### config.mk
export PLATFORM = ihp-sg13g2
export DESIGN_NAME = morse_tx
export DESIGN_NICKNAME = d
export VERILOG_FILES = /design/src/rtl/morse_tx.sv
export SDC_FILE = /design/constraint.sdc
export NUM_CORES = 1
export LEC_CHECK = 0
export ABC_AREA = 1
export BUFFER_PORTS_ARGS = -buffer_cell sg13g2_buf_2
export CORE_MARGIN = 22
export CORE_UTILIZATION = 36
export DETAILED_ROUTE_END_ITERATION = 8
export PLACE_DENSITY = 0.59
export SETUP_SLACK_MARGIN = 0.1
export SLEW_MARGIN = 20
export SYNTH_ARGS = -nofsm -noshare
export SYNTH_HDL_FRONTEND = slang
export SYNTH_SLANG_ARGS = --single-unit
### constraint.sdc
create_clock -name CLOCK_50 -period 2.7 [get_ports CLOCK_50]
set_clock_uncertainty 0.15 [all_clocks]
set_input_delay 0 -clock CLOCK_50 [delete_from_list [all_inputs] [get_ports CLOCK_50]]
set_output_delay 0 -clock CLOCK_50 [all_outputs]
set_load 0.05 [all_outputs]
### src/rtl/morse_tx.sv
// Morse-code transmitter: a small character FIFO feeds an FSM that expands
// each queued code (A-Z or word space) into timed marks and spaces on a
// single keying line.
module morse_tx #(
    parameter int UNIT_CYCLES = 25000000,
    parameter int DEPTH       = 4,
    parameter int DASH_UNITS  = 3,
    parameter int LGAP_UNITS  = 3,
    parameter int WGAP_UNITS  = 4
) (
    input  logic                     CLOCK_50,
    input  logic                     reset,
    input  logic [4:0]               in_char,
    input  logic                     in_valid,
    output logic                     in_ready,
    output logic                     morse_out,
    output logic                     busy,
    output logic                     char_done,
    output logic                     err,
    output logic [$clog2(DEPTH):0]   fifo_level
);

    localparam int PTR_W = $clog2(DEPTH);
    localparam int CNT_W = $clog2(UNIT_CYCLES * 7);

    // Counter reload values: a state lasting N units holds N*UNIT_CYCLES cycles.
    localparam logic [CNT_W-1:0] LD_DOT  = CNT_W'(UNIT_CYCLES - 1);
    localparam logic [CNT_W-1:0] LD_DASH = CNT_W'(DASH_UNITS * UNIT_CYCLES - 1);
    localparam logic [CNT_W-1:0] LD_LGAP = CNT_W'(LGAP_UNITS * UNIT_CYCLES - 1);
    localparam logic [CNT_W-1:0] LD_WGAP = CNT_W'(WGAP_UNITS * UNIT_CYCLES - 1);

    localparam logic [4:0] CODE_SPACE = 5'd26;

    typedef enum logic [2:0] {
        S_IDLE,
        S_MARK,
        S_SPACE,
        S_LGAP,
        S_WGAP
    } state_t;

    // ------------------------------------------------------------------
    // Input FIFO
    // ------------------------------------------------------------------
    logic [4:0]       r_mem [DEPTH];
    logic [PTR_W-1:0] r_wr_ptr_reg;
    logic [PTR_W-1:0] r_rd_ptr_reg;
    logic [PTR_W:0]   r_level_reg;
    logic             r_err_reg;

    logic             w_xfer;
    logic             w_bad;
    logic             w_push;
    logic             w_pop;
    logic [4:0]       w_head;

    // Full blocks pushes outright, even when a pop happens in the same cycle.
    assign in_ready = (r_level_reg != (PTR_W + 1)'(DEPTH));
    assign w_xfer   = in_valid & in_ready;
    assign w_bad    = (in_char > CODE_SPACE);
    assign w_push   = w_xfer & ~w_bad;
    assign w_head   = r_mem[r_rd_ptr_reg];

    // FIFO storage; contents need no reset since the pointers define validity.
    always_ff @(posedge CLOCK_50) begin
        if (w_push) begin
            r_mem[r_wr_ptr_reg] <= in_char;
        end
    end

    // FIFO pointers, occupancy and the invalid-code error pulse.
    always_ff @(posedge CLOCK_50) begin
        if (reset) begin
            r_wr_ptr_reg <= '0;
            r_rd_ptr_reg <= '0;
            r_level_reg  <= '0;
            r_err_reg    <= 1'b0;
        end else begin
            r_err_reg <= w_xfer & w_bad;
            if (w_push) begin
                r_wr_ptr_reg <= r_wr_ptr_reg + 1'b1;
            end
            if (w_pop) begin
                r_rd_ptr_reg <= r_rd_ptr_reg + 1'b1;
            end
            case ({w_push, w_pop})
                2'b10:   r_level_reg <= r_level_reg + 1'b1;
                2'b01:   r_level_reg <= r_level_reg - 1'b1;
                default: r_level_reg <= r_level_reg;
            endcase
        end
    end

    // ------------------------------------------------------------------
    // Symbol ROM: pattern left-aligned, first symbol in bit 3, dash = 1
    // ------------------------------------------------------------------
    logic [3:0] w_rom_pat;
    logic [2:0] w_rom_len;

    // Morse lookup for the FIFO head.
    always_comb begin
        w_rom_pat = 4'b0000;
        w_rom_len = 3'd1;
        case (w_head)
            5'd0:    begin w_rom_pat = 4'b0100; w_rom_len = 3'd2; end // A .-
            5'd1:    begin w_rom_pat = 4'b1000; w_rom_len = 3'd4; end // B -...
            5'd2:    begin w_rom_pat = 4'b1010; w_rom_len = 3'd4; end // C -.-.
            5'd3:    begin w_rom_pat = 4'b1000; w_rom_len = 3'd3; end // D -..
            5'd4:    begin w_rom_pat = 4'b0000; w_rom_len = 3'd1; end // E .
            5'd5:    begin w_rom_pat = 4'b0010; w_rom_len = 3'd4; end // F ..-.
            5'd6:    begin w_rom_pat = 4'b1100; w_rom_len = 3'd3; end // G --.
            5'd7:    begin w_rom_pat = 4'b0000; w_rom_len = 3'd4; end // H ....
            5'd8:    begin w_rom_pat = 4'b0000; w_rom_len = 3'd2; end // I ..
            5'd9:    begin w_rom_pat = 4'b0111; w_rom_len = 3'd4; end // J .---
            5'd10:   begin w_rom_pat = 4'b1010; w_rom_len = 3'd3; end // K -.-
            5'd11:   begin w_rom_pat = 4'b0100; w_rom_len = 3'd4; end // L .-..
            5'd12:   begin w_rom_pat = 4'b1100; w_rom_len = 3'd2; end // M --
            5'd13:   begin w_rom_pat = 4'b1000; w_rom_len = 3'd2; end // N -.
            5'd14:   begin w_rom_pat = 4'b1110; w_rom_len = 3'd3; end // O ---
            5'd15:   begin w_rom_pat = 4'b0110; w_rom_len = 3'd4; end // P .--.
            5'd16:   begin w_rom_pat = 4'b1101; w_rom_len = 3'd4; end // Q --.-
            5'd17:   begin w_rom_pat = 4'b0100; w_rom_len = 3'd3; end // R .-.
            5'd18:   begin w_rom_pat = 4'b0000; w_rom_len = 3'd3; end // S ...
            5'd19:   begin w_rom_pat = 4'b1000; w_rom_len = 3'd1; end // T -
            5'd20:   begin w_rom_pat = 4'b0010; w_rom_len = 3'd3; end // U ..-
            5'd21:   begin w_rom_pat = 4'b0001; w_rom_len = 3'd4; end // V ...-
            5'd22:   begin w_rom_pat = 4'b0110; w_rom_len = 3'd3; end // W .--
            5'd23:   begin w_rom_pat = 4'b1001; w_rom_len = 3'd4; end // X -..-
            5'd24:   begin w_rom_pat = 4'b1011; w_rom_len = 3'd4; end // Y -.--
            5'd25:   begin w_rom_pat = 4'b1100; w_rom_len = 3'd4; end // Z --..
            default: begin w_rom_pat = 4'b0000; w_rom_len = 3'd1; end
        endcase
    end

    // ------------------------------------------------------------------
    // Timing FSM
    // ------------------------------------------------------------------
    state_t           r_state_reg;
    state_t           w_state_next;
    logic [CNT_W-1:0] r_cnt_reg;
    logic [CNT_W-1:0] w_cnt_next;
    logic [3:0]       r_sym_reg;
    logic [3:0]       w_sym_next;
    logic [2:0]       r_left_reg;
    logic [2:0]       w_left_next;
    logic             r_morse_reg;
    logic             w_expired;

    assign w_expired = (r_cnt_reg == '0);

    // State, unit counter, symbol shifter and registered keying output.
    always_ff @(posedge CLOCK_50) begin
        if (reset) begin
            r_state_reg <= S_IDLE;
            r_cnt_reg   <= '0;
            r_sym_reg   <= '0;
            r_left_reg  <= '0;
            r_morse_reg <= 1'b0;
        end else begin
            r_state_reg <= w_state_next;
            r_cnt_reg   <= w_cnt_next;
            r_sym_reg   <= w_sym_next;
            r_left_reg  <= w_left_next;
            r_morse_reg <= (w_state_next == S_MARK);
        end
    end

    // Next-state logic: each state reloads the counter on entry and leaves
    // when it reaches zero; bit 3 of the shifter is always the current symbol.
    always_comb begin
        w_state_next = r_state_reg;
        w_cnt_next   = w_expired ? r_cnt_reg : r_cnt_reg - 1'b1;
        w_sym_next   = r_sym_reg;
        w_left_next  = r_left_reg;
        w_pop        = 1'b0;
        case (r_state_reg)
            S_IDLE: begin
                w_cnt_next = r_cnt_reg;
                if (r_level_reg != '0) begin
                    w_pop = 1'b1;
                    if (w_head == CODE_SPACE) begin
                        w_state_next = S_WGAP;
                        w_cnt_next   = LD_WGAP;
                    end else begin
                        w_state_next = S_MARK;
                        w_sym_next   = w_rom_pat;
                        w_left_next  = w_rom_len;
                        w_cnt_next   = w_rom_pat[3] ? LD_DASH : LD_DOT;
                    end
                end
            end
            S_MARK: begin
                if (w_expired) begin
                    if (r_left_reg > 3'd1) begin
                        w_state_next = S_SPACE;
                        w_cnt_next   = LD_DOT;
                        w_sym_next   = {r_sym_reg[2:0], 1'b0};
                        w_left_next  = r_left_reg - 3'd1;
                    end else begin
                        w_state_next = S_LGAP;
                        w_cnt_next   = LD_LGAP;
                    end
                end
            end
            S_SPACE: begin
                if (w_expired) begin
                    w_state_next = S_MARK;
                    w_cnt_next   = r_sym_reg[3] ? LD_DASH : LD_DOT;
                end
            end
            S_LGAP, S_WGAP: begin
                if (w_expired) begin
                    w_state_next = S_IDLE;
                end
            end
            default: begin
                w_state_next = S_IDLE;
            end
        endcase
    end

    assign morse_out  = r_morse_reg;
    assign err        = r_err_reg;
    assign fifo_level = r_level_reg;
    assign busy       = (r_state_reg != S_IDLE) || (r_level_reg != '0);
    assign char_done  = ((r_state_reg == S_LGAP) || (r_state_reg == S_WGAP)) && w_expired;

endmodule

==> results.yml <==
timing:
  rsz0062_at_grt: "no"
  period_needed_ps: 2270
  slew_headroom: 0.830
  worstMarginPinSlew_ps: 426
  timing.final.ws_setup_ps: 435
  drv_slew: 0
  fin_setup_tns_ps: 0
  drv_fanout: 1
  fmaxAchievable_mhz: 441
  setup_violations: 0
  whs_ps: 114
  hold_viol_final: 0
  finalCritPeriodShare: 0.839
clock_tree:
  cts_inserted_buffers: 17
  clk_pin_slew_worst_paths_ps: 30
  cts_resized: 0
  cts.path.max_buffers: 2
  cts_setup_buffers: 0
  clockRootBuffer: "buf_8"
  holdBufCountCts: 8
  cts_tree: "built"
  htreeDepth: 4
  cts.sinks: 69
  clock_latency_ps: 300
synthesis:
  yosysSeqAreaShare: 0.466
  synth_area_per_cell_um2: 13.8
  synth_seq_cells: 69
  ys_warn_count: 1
  netlist_area_um2: 7250
  ys_types: 32
  syn_inst: 526
  yosys_most_used_dff: "dfrbpq_1"
finish:
  n_fill_cell: 1235
  fin_nets: 649
  final_area_um2: 8820
  drive_gt1_frac: 0.0738
  syn_to_final_growth_pct: 21.7
  n_antenna_cell: 0
  largest_reg_flops: 28
floorplanning:
  dieArea_um2: 34600
  ioPinCount: 16
  rows: 37
  start_util: 0.366
  coreArea_um2: 19800
  die_h_um: 186
  die_w_um: 186
  taps: 0
worst_hold_path:
  min_path_type: "in -> reg"
worst_setup_path:
  ff2ff_setup_slack_ps: 430
  crit_fanout: 5
  path_class: "reg -> out"
  cp-end-kind: "output pin"
  cp.arrival_ps: 2120
  startpoint_type: "flip-flop"
  crit_required_ps: 2550
power_and_ir_drop:
  p_leak_uw: 0.727
  powerDensity_nw_per_um2: 595
  peakVddDrop_mv: 7.33
placed_design:
  numPortBuffers: 15
  dpl.hpwl_um: 9660
  gp_congestion: 0.484
  place_ws_ps: 447
  placed_cell_area_um2: 7880
detailed_routing:
  wl_per_cell_um: 19.3
  ant_nets: 0
  vias_per_cell: 5.57
  drt_iter0_drc: 198
  vias: 3621
  routed_wl_um: 12500
  first_pass_iters: 5
  drc: 0
grt:
  grt_pass1_wl_um: 21300
  grt_usage: 0.0534
  antenna_found_initial: 0
  grt_pass1_vias: 3785
  grt_max_degree: 17
  overflow: 0
run_status:
  status: "finished with violations"
  violations: "fanout limit"
flow_run:
  maxCapViolCount: 0
worst paths after layout:
check | startpoint | to | cells after the start
worst max-delay path | r_cnt_reg[0] | char_done | 10
worst min-delay path | reset | r_cnt_reg[3] | 3
worst max register to register | r_cnt_reg[0] | r_cnt_reg[16] | 12
worst min register to register | r_mem[3][4] | r_mem[3][4] | 2
metal layers:
layer	part of all wire	wire (um)	vias to the layer above	track usage
Metal1	-	-	1961	-
Metal2	0.51	6410	1610	0.128
Metal3	0.47	5900	50	0.0900
Metal4	0.018	232	0	0
Metal5	0	0	-	0
power by group:
group	total [uW]	internal (uW)	switching (uW)
registers	2070	1910	165
clock network	1270	897	369
logic	1910	650	1260
total	5250	3460	1790
kinds of logic after synthesis:
kind of cell	after synthesis	synth area share
AO/OA/AOI/OAI	149	0.197
buffers and inverters	86	0.0756
flip-flops	69	0.466
other	1	0.00100
AND/OR/NAND/NOR	208	0.234
XOR/XNOR	13	0.0260
cell usage after synthesis (2+ instances only):
cell | count | area (um2)
nor4_1 | 2 | 21.8
buf_1 | 16 | 116
nand3b_1 | 3 | 38.1
nor3_2 | 2 | 32.7
nand2_1 | 98 | 711
or2_1 | 2 | 18.1
a21oi_1 | 59 | 535
and3_1 | 2 | 25.4
buf_4 | 2 | 29.0
nand4_1 | 4 | 43.5
dfrbpq_1 | 69 | 3380
a22oi_1 | 4 | 43.4
buf_2 | 2 | 18.1
nand2_2 | 3 | 32.7
nand3_1 | 20 | 181
a21oi_2 | 5 | 72.6
nor2b_1 | 5 | 45.4
nor2_1 | 37 | 269
nand2b_1 | 7 | 63.5
o21ai_1 | 72 | 653
inv_1 | 63 | 343
a221oi_1 | 6 | 87.1
and2_1 | 4 | 36.3
xnor2_1 | 12 | 174
nor3_1 | 15 | 136
nor2_2 | 4 | 43.5
a21o_1 | 3 | 38.1
through the flow:
step           utilization  cells  power [uW]
2_1_floorplan            -    594        3520
3_5_place_dp         0.398    614        3970
4_1_cts              0.446    650        5280
5_1_grt              0.446    650        5630
6_report             0.446    650        5250
3_3_place_gp         0.398    614        3940
critical path, cell delays in order (launching register included):
cell,delay [ps]
dfrbpq_1,200
nor2_2,110
nand3_1,230
nor3_2,170
nand4_1,300
nor3_2,190
nand3_1,240
nor2_2,120
inv_1,50
a21oi_1,60
buf_2,160
layout by cell type (no fill, tap or decap), drive strengths merged, types with 3 or more instances in the layout:
| cell type | Yosys | final |
|---|---|---|
| a21o | 3 | 3 |
| a21oi | 64 | 64 |
| a221oi | 6 | 6 |
| a22oi | 4 | 4 |
| and2 | 4 | 4 |
| buf | 21 | 58 |
| dfrbpq | 69 | 69 |
| dlygate4sd3 | 0 | 8 |
| inv | 65 | 76 |
| nand2 | 101 | 101 |
| nand2b | 7 | 7 |
| nand3 | 20 | 20 |
| nand3b | 3 | 3 |
| nand4 | 4 | 4 |
| nor2 | 41 | 41 |
| nor2b | 5 | 5 |
| nor3 | 17 | 17 |
| o21ai | 72 | 72 |
| tiehi | 1 | 69 |
| xnor2 | 12 | 12 |
final cells by class:
class	instances	area, um2	share of cell area
flip-flops and latches	69	3380	0.383
inverters	65	361	0.0409
clock buffers	17	749	0.0849
repair buffers	49	455	0.0516
clock inverters	11	59.9	0.00679
multi-input cells	370	3320	0.376
tie cells	69	501	0.0568
(Power assumes the default switching activity.)
